$ cat config.mk
export PLATFORM = ihp-sg13g2
export DESIGN_NAME = fetch_unit
export DESIGN_NICKNAME = d
export VERILOG_FILES = /design/src/rtl/fetch_unit.sv
export SDC_FILE = /design/constraint.sdc
export NUM_CORES = 1
export LEC_CHECK = 0
export ABC_AREA = 1
export BUFFER_PORTS_ARGS = -buffer_cell sg13g2_buf_2
export CAP_MARGIN = 15
export CORE_MARGIN = 30
export CORE_UTILIZATION = 55
export CTS_CLUSTER_SIZE = 4
export DETAILED_ROUTE_END_ITERATION = 7
export GPL_TIMING_DRIVEN = 0
export PLACE_DENSITY = 0.83
export SKIP_LAST_GASP = 1
export SLEW_MARGIN = 20
export SYNTH_ARGS = -nofsm -noshare
export SYNTH_HDL_FRONTEND = slang
export SYNTH_SLANG_ARGS = --single-unit
$ cat constraint.sdc
create_clock -name clk -period 2.6 [get_ports clk]
set_input_delay 0.26 -clock clk [delete_from_list [all_inputs] [get_ports clk]]
set_output_delay 0.26 -clock clk [all_outputs]
set_load 0.03 [all_outputs]
$ cat src/rtl/fetch_unit.sv
// Instruction fetch stage: in-order imem requests, ring buffer of {pc, data}, flush by drop count.
// Optional misaligned-PC trap enabled by defining MISALIGN_TRAP_EN.
module fetch_unit #(
    parameter int unsigned ADDR_WIDTH  = 32,
    parameter int unsigned INSTR_WIDTH = 32,
    parameter int unsigned DEPTH       = 2
) (
    input  logic                   clk,
    input  logic                   rst_n,
    input  logic [ADDR_WIDTH-1:0]  pc_addr,
    output logic                   pc_advance,
    input  logic                   flush,
    output logic                   imem_req_valid,
    output logic [ADDR_WIDTH-1:0]  imem_req_addr,
    input  logic                   imem_req_ready,
    input  logic                   imem_rsp_valid,
    input  logic [INSTR_WIDTH-1:0] imem_rsp_data,
    output logic                   instr_valid,
    output logic [INSTR_WIDTH-1:0] instr_data,
    output logic [ADDR_WIDTH-1:0]  instr_pc,
    input  logic                   instr_ready,
    output logic                   fetch_fault
);
    localparam int unsigned PtrW = $clog2(DEPTH);
    localparam int unsigned CntW = $clog2(DEPTH + 1);
    localparam logic [CntW:0] DepthW = DEPTH[CntW:0];

    logic [ADDR_WIDTH-1:0]  pc_q   [DEPTH];
    logic [ADDR_WIDTH-1:0]  pc_d   [DEPTH];
    logic [INSTR_WIDTH-1:0] data_q [DEPTH];
    logic [INSTR_WIDTH-1:0] data_d [DEPTH];
    logic [DEPTH-1:0]       filled_q, filled_d;
    logic [PtrW-1:0]        alloc_ptr_q, alloc_ptr_d;
    logic [PtrW-1:0]        fill_ptr_q, fill_ptr_d;
    logic [PtrW-1:0]        rd_ptr_q, rd_ptr_d;
    logic [CntW-1:0]        occ_q, occ_d;
    logic [CntW-1:0]        pend_q, pend_d;      // allocated but not yet filled
    logic [CntW-1:0]        drop_cnt_q, drop_cnt_d;
    logic [CntW:0]          outstanding;
    logic                   base_ok, issue_ok, trap, rsp_live, pop;

    assign outstanding = {1'b0, pend_q} + {1'b0, drop_cnt_q};
    assign base_ok     = rst_n && !flush && ({1'b0, occ_q} < DepthW) && (outstanding < DepthW);
    // A response with nothing outstanding is a system error and is ignored.
    assign rsp_live    = imem_rsp_valid && (outstanding != '0);

`ifdef MISALIGN_TRAP_EN
    logic fault_q, fault_d;

    assign issue_ok    = base_ok && !fault_q;
    assign trap        = issue_ok && (pc_addr[1:0] != 2'b00);
    assign fetch_fault = fault_q;

    always_comb begin
        fault_d = fault_q;
        if (flush) begin
            fault_d = 1'b0;
        end else if (trap) begin
            fault_d = 1'b1;
        end
    end

    always_ff @(posedge clk or negedge rst_n) begin
        if (!rst_n) begin
            fault_q <= 1'b0;
        end else begin
            fault_q <= fault_d;
        end
    end
`else
    assign issue_ok    = base_ok;
    assign trap        = 1'b0;
    assign fetch_fault = 1'b0;
`endif

    assign imem_req_valid = issue_ok && !trap;
    assign imem_req_addr  = pc_addr;
    assign pc_advance     = imem_req_valid && imem_req_ready;

    assign instr_valid = (occ_q != '0) && filled_q[rd_ptr_q];
    assign instr_data  = data_q[rd_ptr_q];
    assign instr_pc    = pc_q[rd_ptr_q];
    assign pop         = instr_valid && instr_ready;

    always_comb begin
        pc_d        = pc_q;
        data_d      = data_q;
        filled_d    = filled_q;
        alloc_ptr_d = alloc_ptr_q;
        fill_ptr_d  = fill_ptr_q;
        rd_ptr_d    = rd_ptr_q;
        occ_d       = occ_q;
        pend_d      = pend_q;
        drop_cnt_d  = drop_cnt_q;

        if (flush) begin
            // Everything still owed by memory must be discarded when it returns.
            drop_cnt_d  = drop_cnt_q + pend_q - CntW'(rsp_live);
            filled_d    = '0;
            alloc_ptr_d = '0;
            fill_ptr_d  = '0;
            rd_ptr_d    = '0;
            occ_d       = '0;
            pend_d      = '0;
        end else begin
            if (rsp_live) begin
                if (drop_cnt_q != '0) begin
                    drop_cnt_d = drop_cnt_q - CntW'(1);
                end else begin
                    data_d[fill_ptr_q]   = imem_rsp_data;
                    filled_d[fill_ptr_q] = 1'b1;
                    fill_ptr_d           = fill_ptr_q + PtrW'(1);
                    pend_d               = pend_d - CntW'(1);
                end
            end
            if (pop) begin
                filled_d[rd_ptr_q] = 1'b0;
                rd_ptr_d           = rd_ptr_q + PtrW'(1);
                occ_d              = occ_d - CntW'(1);
            end
            if (pc_advance) begin
                pc_d[alloc_ptr_q]     = pc_addr;
                filled_d[alloc_ptr_q] = 1'b0;
                alloc_ptr_d           = alloc_ptr_q + PtrW'(1);
                occ_d                 = occ_d + CntW'(1);
                pend_d                = pend_d + CntW'(1);
            end
        end
    end

    always_ff @(posedge clk or negedge rst_n) begin
        if (!rst_n) begin
            filled_q    <= '0;
            alloc_ptr_q <= '0;
            fill_ptr_q  <= '0;
            rd_ptr_q    <= '0;
            occ_q       <= '0;
            pend_q      <= '0;
            drop_cnt_q  <= '0;
        end else begin
            filled_q    <= filled_d;
            alloc_ptr_q <= alloc_ptr_d;
            fill_ptr_q  <= fill_ptr_d;
            rd_ptr_q    <= rd_ptr_d;
            occ_q       <= occ_d;
            pend_q      <= pend_d;
            drop_cnt_q  <= drop_cnt_d;
        end
    end

    // Payload is only meaningful where filled is set, so it needs no reset.
    always_ff @(posedge clk) begin
        pc_q   <= pc_d;
        data_q <= data_d;
    end

endmodule

### After elaboration in Yosys (flattened, before gate mapping)

Cells that the tools add are included.

* ROM bits: 0
* logic and storage cells: 116
* output and inout port bits: 100
* memories kept: 0
* bits in writable memories: 0
* bits in latches: 0
* register bits after elaboration: 139

* multiplexer cells: 46
* equal/unequal tests: 1
* reductions and logical operators: 24
* magnitude comparators: 13
* divide/modulo/power cells: 0
* shifts and indexed selects: 0
* $add $sub $neg: 11
* bitwise operators: 10
* multipliers: 0

Operator list (count)
* 32-bit two-way mux: 8
* 64-bit bitwise mux: 2
* 32-bit demux with 1-bit select: 2
* 2-bit two-way mux: 19
* 1-bit logical AND: 12
* 1-bit two-way mux: 12
* 2-bit nonzero test: 6
* 2-bit greater-or-equal comparator, second input constant: 3
* 1-bit by 2-bit less-than comparator with 1-bit output, second input constant: 3
* 1-bit NOT with 2-bit output: 3
* 2-bit AND reduction: 3
* 2-bit by 1-bit subtractor with 2-bit output, second input constant: 3
* 2-bit by 1-bit adder with 2-bit output, second input constant: 2
* 2-bit bitwise AND: 2
* 2-bit by 1-bit less-than comparator with 1-bit output, second input constant: 2
* 2-bit NOT: 2
* 1-bit adder, second input constant: 3
* 2-bit by 2-bit adder with 3-bit output: 1
* 1-bit demux with 1-bit select: 3
* 1-bit greater-or-equal comparator, second input constant: 3
* 3-bit by 2-bit less-than comparator with 1-bit output, second input constant: 1
* 3-bit AND reduction: 1
* 3-bit nonzero test: 1
* 2-bit adder: 1
* other kinds (6): 7

### Depth between registers and ports, before layout

Gate-level depths: netlist (run 1).

* word-level depth: 14
* mapped depth: 11
* gate-level depth less buffers: 8

### Least setup slack after synthesis (run 1)

Ideal clock, no wire load.

* path kind: input -> register
* start point: input port flush
* end point: register pc_q[32] (netlist name)
* path slack: 1357 ps
* path buffers: 3
* stages: 11
* data arrival time: 1122 ps
* library setup time: 122 ps
* required time: 2478 ps
* cell sequence: buf_8 inv_8 nand3_1 nor2_2 nand2_2 inv_4 nand2_2 buf_8 buf_4 nand2_1 o21ai_1

* word-level cells in the longest chain between the ends: 6
* elaborated cells between the ends (all ways): 7
* those cells by class: bitwise (1); reduce/logical (6)

Ends and longest elaborated chain
* from (decl): line 12 `input logic flush,`
* 1-bit logical NOT: line 43 `assign base_ok = rst_n && !flush && ({1'b0, occ_q} < DepthW) && (outstanding < DepthW);`
* 1-bit logical AND (3 in series): line 43
* net imem_req_valid: line 13 `output logic imem_req_valid,`
* 1-bit logical AND: line 78 `assign pc_advance = imem_req_valid && imem_req_ready;`
* net pc_advance: line 11 `output logic pc_advance,`
* 2-bit AND reduction (no line)
* to (signal assigned): line 153 `pc_q <= pc_d;`
* to (decl): line 28 `logic [ADDR_WIDTH-1:0] pc_q [DEPTH];`

The timed path passes the listed nets, and every way through them passes these cells.
A chain may end at the register's enable or synchronous reset.

### Final worst setup path (run 1)

* start point: register rd_ptr_q
* end point: output port instr_pc[0]

* word-level cells in the longest chain between the ends: 4

Ends and longest elaborated chain
* from (decl): line 35 `logic [PtrW-1:0] rd_ptr_q, rd_ptr_d;`
* from (signal assigned): line 144 `rd_ptr_q <= rd_ptr_d;`
* 1-bit NOT with 2-bit output (implied by the code): line 82 `assign instr_pc = pc_q[rd_ptr_q];`
* 32-bit two-way mux (implied by the code) (3 in series): line 82
* to (decl): line 20 `output logic [ADDR_WIDTH-1:0] instr_pc,`

Every way passes these cells. The select of a mux whose other input is x is not followed.

==> impl_metrics.ini, run 1 <==
[run_status]
outcome = complete, but fails checks
violations = max-fanout violations

[die]
nWellTaps = 0
row_count = 38
dieArea_mm2 = 0.0430
fp.dieW_um = 207
initial_utilization_pct = 56.7
coreArea_mm2 = 0.0211
num_io_pins = 170
die_h_um = 207

[routing]
metal3WireLength_mm = 12.3
wl_metal4_um = 472
ant_nets = 0
drcViolationCount = 0
wl_mm = 27.8
routedWlPerCell_um = 25.9
metal2_length_mm = 14.9
viasPerCell = 5.12
drtIter0Drc = 210
dr.pass1.iters = 4
vias = 5484

[grt]
busiest_layer = Metal2
grt_max_degree = 17
grt_usage_pct = 8.52
metal2_usage_pct = 21.3
grt_pass1_wl_mm = 41.2
antenna_found_initial = 0
metal3_usage_pct = 13.6
grt_pass1_vias = 5739
grt-ovfl-total = 0
use_metal4_pct = 0

[sta]
fmax_ghz = 0.478
setup_viol = 0
finalSetupTns_ns = 0
max_slew_margin_pct = 89.2
report.final.slew_viol_count = 0
tightestPinTransition_ns = 0.270
fin_ws_ns = 0.509
finalHoldViolCount = 0
drv_fanout = 1
hold-worst-slack_ns = 0.0408
finClkSkew_ns = 0.00905
period_share_pct = 80.4
rsz0062_at_grt = false
min_period_ns = 2.09

[synthesis]
ys_seq_elements = 139
ys_warn_count = 1
ys_seq_area_share_pct = 56.9
synthMuxAreaShare_pct = 9.71
synth_xor_area_share_pct = 0.607
synth.distinct_cells = 27
postSynthAreaPerCell_um2 = 17.6
yosys.area_share.simple_pct = 11.0
synth-compound-area-share_pct = 10.9
synth_comb_area_leader = simple AND/OR/NAND/NOR gates
netlist_area_mm2 = 0.0120
postSynthCellCount = 679

[cts]
clk_path_buf_depth = 3
ctsRootBufferMaster = buf_8
ctsHoldBuffers = 0
postCtsSetupBuffers = 0
path_clk_slew_ns = 0.02
cts.sinks = 139
ctsResizeCount = 0
cts_tree = built
htreeDepth = 5
clock_latency_ns = 0.36
cts_buffers = 49

[worst_setup_path]
critPathMaxFanout = 8
cp.arrival_ns = 1.83
startpoint_type = register
r2r.worst_path.cells = 13
criticalPathCategory = reg -> out
r2r_slack_ns = 0.80
rr_endpoint = data_q[44]$_DFFE_PP_
crit_path_end_kind = primary output
cp.required_ns = 2.34
reg2reg_from = drop_cnt_q[1]$_DFFE_PN0P_

[power]
vdd_drop_max_uv = 8370
p_per_area_mw_per_mm2 = 539
power_mw = 8.76
leakage_nw = 437

[place]
placed_area_mm2 = 0.0147
place_ws_ns = 0.668
gp_congestion = 0.588
port_buffers = 167
post-dp-hpwl_mm = 21.2
dpl.cell_count = 1012

[finish]
final_nets = 1133
final_area_mm2 = 0.0162
syn2layout_area_growth_pct = 35.8
fin_cells = 1072
diodes = 0
final_util_pct = 77.0
drive_gt1_share_pct = 24.1

[job]
cap_violations = 0

[hold_path]
whs_path_depth = 2
hold_start = flush
holdPathEnd = pend_q[1]$_DFF_PN0_
hold_class = in -> reg
-- synthesized netlist by cell type, drive strengths merged --
library cell | number | area share (%)
nand2b | 1 | 0.076
a22oi | 1 | 0.091
tielo | 1 | 0.061
tiehi | 1 | 0.061
buf | 73 | 6.9
nor2 | 43 | 2.7
o21ai | 103 | 7.8
and3 | 1 | 0.11
xnor2 | 4 | 0.49
nor2b | 1 | 0.076
inv | 78 | 3.7
mux2 | 64 | 9.7
nand2 | 116 | 7.1
and2 | 2 | 0.15
nand3 | 7 | 0.53
dfrbpq | 139 | 57
nor3 | 3 | 0.23
xor2 | 1 | 0.12
a21oi | 40 | 3.0
-- layer usage --
| metal | up-vias | part of all wire, % |
|---|---|---|
| Metal4 | 0 | 1.7 |
| Metal3 | 75 | 44 |
| Metal5 | - | 0 |
| Metal1 | 2926 | - |
| Metal2 | 2483 | 54 |
-- cells in the final DEF, fill, tap and decap left out --
| cell | count |
|---|---|
| buf_2 | 176 |
| dfrbpq_1 | 139 |
| tiehi | 128 |
| nand2_1 | 113 |
| o21ai_1 | 103 |
| inv_1 | 86 |
| buf_1 | 80 |
| mux2_1 | 64 |
| buf_8 | 46 |
| a21oi_1 | 40 |
| nor2_1 | 39 |
| buf_16 | 16 |
| buf_4 | 10 |
| nand3_1 | 7 |
| nor2_2 | 4 |
| xnor2_1 | 4 |
| nand2_2 | 3 |
| nor3_1 | 3 |
| and2_1 | 2 |
| nand2b_1 | 1 |
| inv_8 | 1 |
| inv_4 | 1 |
| nor2b_1 | 1 |
| inv_2 | 1 |
| and3_1 | 1 |
| xor2_1 | 1 |
| a22oi_1 | 1 |
| tielo | 1 |
-- cell families after synthesis --
kind of cell    Yosys count
other cells               2
compound gates          144
simple gates            174
xor+xnor                  5
buf+inv                 151
flops                   139
mux                      64
-- report_power, final --
part	internal [mW]	switching, mW	total (mW)
Sequential	4.00	0.267	4.26
Clock	1.83	0.775	2.61
Combinational	0.765	1.12	1.89
Total	6.60	2.16	8.76
-- layout make-up --
class | count | area, um^2
Clock buffer | 49 | 1500
Timing Repair Buffer | 206 | 1800
Sequential cell | 139 | 6810
Tie cell | 129 | 936
Buffer | 73 | 831
Multi-Input combinational cell | 387 | 3860
Fill cell | 860 | 4850
Clock inverter | 11 | 59.9
Inverter | 78 | 445
-- registers in the layout (all words and copies together) (netlist names) --
| register | flops |
|---|---|
| data_q | 64 |
| pend_q | 2 |
| rd_ptr_q | 1 |
| filled_q | 2 |
| alloc_ptr_q | 1 |
| pc_q | 64 |
| drop_cnt_q | 2 |
| fill_ptr_q | 1 |
| occ_q | 2 |
-- worst max-delay path, stage by stage (launching register included) --
cell and delay, ns:
dfrbpq_1 0.16, buf_1 0.13, buf_2 0.14, buf_1 0.23
buf_1 0.18, buf_1 0.27, mux2_1 0.24, buf_2 0.12
-- how the worst max path moves through the flow --
stage	slack, ns	cells after the start	endpoint	startpoint
finish	0.51	7	instr_pc[0]	rd_ptr_q$_DFFE_PN0P_
global route	0.34	7	instr_pc[1]	rd_ptr_q$_DFFE_PN0P_
CTS	0.45	7	instr_pc[0]	rd_ptr_q$_DFFE_PN0P_
detailed placement	0.67	12	pc_q[53]$_DFFE_PP_	rst_n
global placement	1.16	5	instr_pc[0]	rd_ptr_q$_DFFE_PN0P_
floorplan	1.36	11	pc_q[32]$_DFFE_PP_	flush
(Power assumes the default switching activity.)
==> run 2, diff against run 1 <==
--- a/config.mk
+++ b/config.mk
@@ -9,11 +9,11 @@
 export BUFFER_PORTS_ARGS = -buffer_cell sg13g2_buf_2
 export CAP_MARGIN = 15
 export CORE_MARGIN = 30
-export CORE_UTILIZATION = 55
+export CORE_UTILIZATION = 54
 export CTS_CLUSTER_SIZE = 4
 export DETAILED_ROUTE_END_ITERATION = 7
 export GPL_TIMING_DRIVEN = 0
-export PLACE_DENSITY = 0.83
+export PLACE_DENSITY = 0.82
 export SKIP_LAST_GASP = 1
 export SLEW_MARGIN = 20
 export SYNTH_ARGS = -nofsm -noshare
==> constraint.sdc (replaced) <==
create_clock -name clk -period 2 [get_ports clk]
set_input_delay 0.2 -clock clk [delete_from_list [all_inputs] [get_ports clk]]
set_output_delay 0.2 -clock clk [all_outputs]
set_load 0.03 [all_outputs]
==> impl_metrics.ini, run 2 (synthesis results as in run 1) <==
[die]
coreArea_mm2 = 0.0219
initial_utilization_pct = 54.7
die_h_um = 209
fp.dieW_um = 209
num_io_pins = 170
row_count = 39
nWellTaps = 0
dieArea_mm2 = 0.0436

[sta]
fmax_ghz = 0.540
report.final.slew_viol_count = 0
tightestPinTransition_ns = 0.257
max_slew_margin_pct = 89.8
drv_fanout = 1
rsz0062_at_grt = false
finalSetupTns_ns = 0
fin_ws_ns = 0.148
setup_viol = 0
min_period_ns = 1.85
finClkSkew_ns = 0.00908
period_share_pct = 92.6
finalHoldViolCount = 0

[worst_setup_path]
r2r_slack_ns = 0.24
r2r.worst_path.cells = 14
criticalPathCategory = reg -> out
cp_top_family = buffers and inverters
reg2reg_from = drop_cnt_q[1]$_DFFE_PN0P_
crit_path_end_kind = primary output
startpoint_type = register
path_depth = 7
slowest_stage = buf_1
critPathBufInv = 6
rr_endpoint = data_q[52]$_DFFE_PP_
cpPeakStageDelay_ns = 0.23
cp.arrival_ns = 1.65
path_cells = buf_1 -> buf_2 -> buf_2 -> buf_1 -> buf_1 -> mux2_1 -> buf_2
critPathMaxFanout = 8
cp.required_ns = 1.80
crit_end = instr_pc[9]
crit_start = rd_ptr_q$_DFFE_PN0P_

[cts]
clock_latency_ns = 0.36
htreeDepth = 5
cts.sinks = 139
ctsRootBufferMaster = buf_8
cts_tree = built
clk_path_buf_depth = 3
path_clk_slew_ns = 0.03
postCtsSetupBuffers = 0
cts_buffers = 49

[routing]
wl_metal4_um = 346
routedWlPerCell_um = 25.3
metal3WireLength_mm = 12.4
dr.pass1.iters = 4
drtIter0Drc = 229
vias = 5369
top_layer_used = Metal5
ant_nets = 0
wl_mm = 27.1
viasPerCell = 5.00
metal2_length_mm = 14.4
drcViolationCount = 0

[finish]
syn2layout_area_growth_pct = 36.1
final_common_cell = buf_2
diodes = 0
nFillCells = 959
layout_common_cells = buf_2, dfrbpq_1, tiehi
final_nets = 1134
regArea_mm2 = 0.00681
multiInputGateArea_mm2 = 0.00386
drive_gt1_share_pct = 24.7
final_util_pct = 74.4
largestRegisters = data_q: 64 flops, pc_q: 64 flops

[grt]
grt_pass1_wl_mm = 40.8
grt-ovfl-total = 0
antenna_found_initial = 0
grt_pass1_vias = 5715
grt_usage_pct = 8.16
grt_max_degree = 17

[place]
place_ws_ns = 0.161
gp_congestion = 0.573
port_buffers = 167
post-dp-hpwl_mm = 21.3

[hold_path]
hold_class = in -> reg

[run_status]
outcome = complete, but fails checks
violations = max-fanout violations

[power]
p_per_area_mw_per_mm2 = 698
leakage_nw = 477
vdd_drop_max_uv = 13100

[job]
cap_violations = 0
[run 2: cell types whose count changed in the layout (fill, tap and decap cells not counted), sizes merged]
cell	change
dlygate4sd3	+1
[run 2: repair_timing]
item,4_1_cts,5_1_grt
pin swaps,0,0
hold endpoints to repair,4,0
gates resized for setup,4,3
setup endpoints to repair,40,14
hold buffers,1,0
[run 2: metrics by stage]
step	power [mW]	hold slack [ns]	instances	area [um^2]
3_3_place_gp	7.89	0.277	973	14400
3_5_place_dp	7.99	0.280	1012	14700
5_1_grt	11.8	0.00614	1073	16300
4_1_cts	11.4	0.00922	1073	16300
6_report	11.4	0.0271	1073	16300
2_1_floorplan	7.07	0.267	806	12900
[run 2: worst register-to-register path, stage by stage, from the launching register on]
cell and delay, ns:
dfrbpq_1 0.18, buf_8 0.07, buf_1 0.16, inv_1 0.06
nand2_1 0.05, nand2_2 0.09, nor2_2 0.12, nand3_1 0.08
buf_2 0.11, buf_8 0.08, buf_1 0.18, buf_4 0.14
buf_1 0.15, nand2_1 0.08, o21ai_1 0.07
[run 2: metal layers]
layer | GRT usage [%] | vias up
Metal2 | 19.9 | 2385
Metal1 | - | 2921
Metal3 | 13.4 | 61
Metal5 | 0 | -
Metal4 | 0 | 2
[run 2: cell type report]
type                            instances  area share (%)
Buffer                                 73            5.11
Clock buffer                           49            9.24
Clock inverter                         11           0.368
Inverter                               78            2.73
Multi-Input combinational cell        387            23.7
Sequential cell                       139            41.8
Tie cell                              129            5.75
Timing Repair Buffer                  207            11.2
[run 2: how the worst min path moves through the flow]
stage,endpoint,cells past startpoint,from
global route,data_q[36]$_DFFE_PP_,3,imem_rsp_data[4]
finish,data_q[39]$_DFFE_PP_,3,imem_rsp_data[7]
floorplan,data_q[35]$_DFFE_PP_,2,data_q[35]$_DFFE_PP_
CTS,data_q[22]$_DFFE_PP_,3,imem_rsp_data[22]
detailed placement,data_q[49]$_DFFE_PP_,2,data_q[49]$_DFFE_PP_
global placement,data_q[38]$_DFFE_PP_,2,data_q[38]$_DFFE_PP_
[run 2: power by group]
part           total, mW  switching, mW  internal, mW
clock network       3.39           1.00          2.38
registers           5.53          0.336          5.20
logic               2.44           1.44         0.997
total               11.4           2.78          8.58
==> run 3, diff against run 2 <==
--- a/config.mk
+++ b/config.mk
@@ -6,14 +6,14 @@
 export NUM_CORES = 1
 export LEC_CHECK = 0
 export ABC_AREA = 1
-export BUFFER_PORTS_ARGS = -buffer_cell sg13g2_buf_2
 export CAP_MARGIN = 15
 export CORE_MARGIN = 30
-export CORE_UTILIZATION = 54
+export CORE_UTILIZATION = 55
 export CTS_CLUSTER_SIZE = 4
 export DETAILED_ROUTE_END_ITERATION = 7
+export DONT_BUFFER_PORTS = 1
 export GPL_TIMING_DRIVEN = 0
-export PLACE_DENSITY = 0.82
+export PLACE_DENSITY = 0.74
 export SKIP_LAST_GASP = 1
 export SLEW_MARGIN = 20
 export SYNTH_ARGS = -nofsm -noshare
==> impl_metrics.ini, run 3 (synthesis results as in run 1) <==
[run_status]
violations = max-fanout violations
outcome = complete, but fails checks

[routing]
viasPerCell = 5.41
routedWlPerCell_um = 28.3
wl_metal4_um = 682
metal2_length_mm = 14.9
vias = 5256
metal3WireLength_mm = 11.9
drtIter0Drc = 267
ant_nets = 0
drcViolationCount = 0
wl_mm = 27.5
dr.pass1.iters = 4

[die]
initial_utilization_pct = 56.7
num_io_pins = 170
row_count = 38
dieArea_mm2 = 0.0430
fp.dieW_um = 207
die_h_um = 207
coreArea_mm2 = 0.0211
nWellTaps = 0

[grt]
grt-ovfl-total = 0
grt_max_degree = 17
grt_pass1_vias = 5555
grt_usage_pct = 8.46
grt_pass1_wl_mm = 40.6
antenna_found_initial = 0

[place]
post-dp-hpwl_mm = 20.7
gp_congestion = 0.582
dpl.cell_count = 843
placed_area_mm2 = 0.0132
port_buffers = 0
place_ws_ns = -0.0435

[sta]
tightestPinTransition_ns = 0.274
hold-worst-slack_ns = 0.0318
finalSetupTns_ns = 0
max_slew_margin_pct = 89.1
setup_viol = 0
rsz0062_at_grt = false
period_share_pct = 91.0
fmax_ghz = 0.549
min_period_ns = 1.82
finalHoldViolCount = 0
report.final.slew_viol_count = 0
drv_fanout = 1
finClkSkew_ns = 0.00777
fin_ws_ns = 0.180

[power]
power_mw = 11.0
p_per_area_mw_per_mm2 = 694
vdd_drop_max_uv = 6920
leakage_nw = 468

[worst_setup_path]
r2r_slack_ns = 0.18
rr_endpoint = pc_q[38]$_DFFE_PP_
criticalPathCategory = reg -> reg
startpoint_type = register
crit_path_end_kind = register
critPathMaxFanout = 8
r2r.worst_path.cells = 14
cp.arrival_ns = 2.06
reg2reg_from = drop_cnt_q[1]$_DFFE_PN0P_
cp.required_ns = 2.24

[finish]
final_common_cell = dfrbpq_1
diodes = 0
final_util_pct = 75.0
drive_gt1_share_pct = 10.4
final_area_mm2 = 0.0158
nFillCells = 836
fin_cells = 971
final_nets = 1032
syn2layout_area_growth_pct = 32.3
layout_common_cells = dfrbpq_1, tiehi, nand2_1
largestRegisters = data_q: 64 flops, pc_q: 64 flops

[hold_path]
hold_class = in -> reg
hold_start = imem_rsp_valid
holdPathEnd = drop_cnt_q[0]$_DFFE_PN0P_
whs_path_depth = 3

[cts]
htreeDepth = 5
cts.sinks = 139
cts_buffers = 49
clk_path_buf_depth = 3
path_clk_slew_ns = 0.03
cts_tree = built
clock_latency_ns = 0.36
ctsRootBufferMaster = buf_8

[job]
cap_violations = 0
==> run 3: cell type report <==
| cell class | count | area [um^2] | share of cell area, % |
|---|---|---|---|
| buffer | 73 | 831 | 5.25 |
| clock buffer | 49 | 1500 | 9.50 |
| clock inverter | 11 | 59.9 | 0.378 |
| inverter | 78 | 445 | 2.81 |
| multi-input combinational | 387 | 3860 | 24.4 |
| sequential | 139 | 6810 | 43.0 |
| tie | 129 | 936 | 5.92 |
| timing repair buffer | 105 | 1380 | 8.71 |
==> run 3: critical path, stage by stage, from the launching register on <==
cell and delay (ns):
dfrbpq_1 0.18, buf_8 0.08, buf_1 0.14, nor2_1 0.08
nand2_1 0.07, nor2_2 0.17, nand2_2 0.15, inv_4 0.10
nand2_2 0.10, buf_8 0.11, buf_2 0.14, buf_4 0.11
buf_1 0.16, nand2_1 0.07, o21ai_1 0.05
==> run 3: timing repair <==
action,in CTS,in global routing
endpoints found under the hold margin,143,0
setup endpoints to repair,12,78
pin swaps,0,2
resized for setup,3,7
setup buffers,0,1
hold buffers,66,0
==> run 3: worst max path at each step <==
stage / cells past startpoint / endpoint / startpoint
after floorplan: 11 / pc_q[32]$_DFFE_PP_ / flush
after global placement: 11 / pc_q[37]$_DFFE_PP_ / flush
after detailed placement: 13 / pc_q[57]$_DFFE_PP_ / flush
after CTS: 6 / instr_pc[7] / rd_ptr_q$_DFFE_PN0P_
after global routing: 14 / pc_q[36]$_DFFE_PP_ / drop_cnt_q[1]$_DFFE_PN0P_
final: 14 / pc_q[38]$_DFFE_PP_ / drop_cnt_q[1]$_DFFE_PN0P_
==> run 3: report_power, final <==
part | internal, mW | switching [mW]
sequential | 5.20 | 0.336
combinational | 0.713 | 1.36
clock | 2.38 | 1.00
==> run 3: layer usage <==
layer | share of wire [%] | GRT usage (%) | up-vias
Metal3 | 43 | 13.0 | 105
Metal1 | - | - | 2717
Metal4 | 2.5 | 0.134 | 2
Metal5 | 0.011 | 0 | -
Metal2 | 54 | 21.7 | 2432
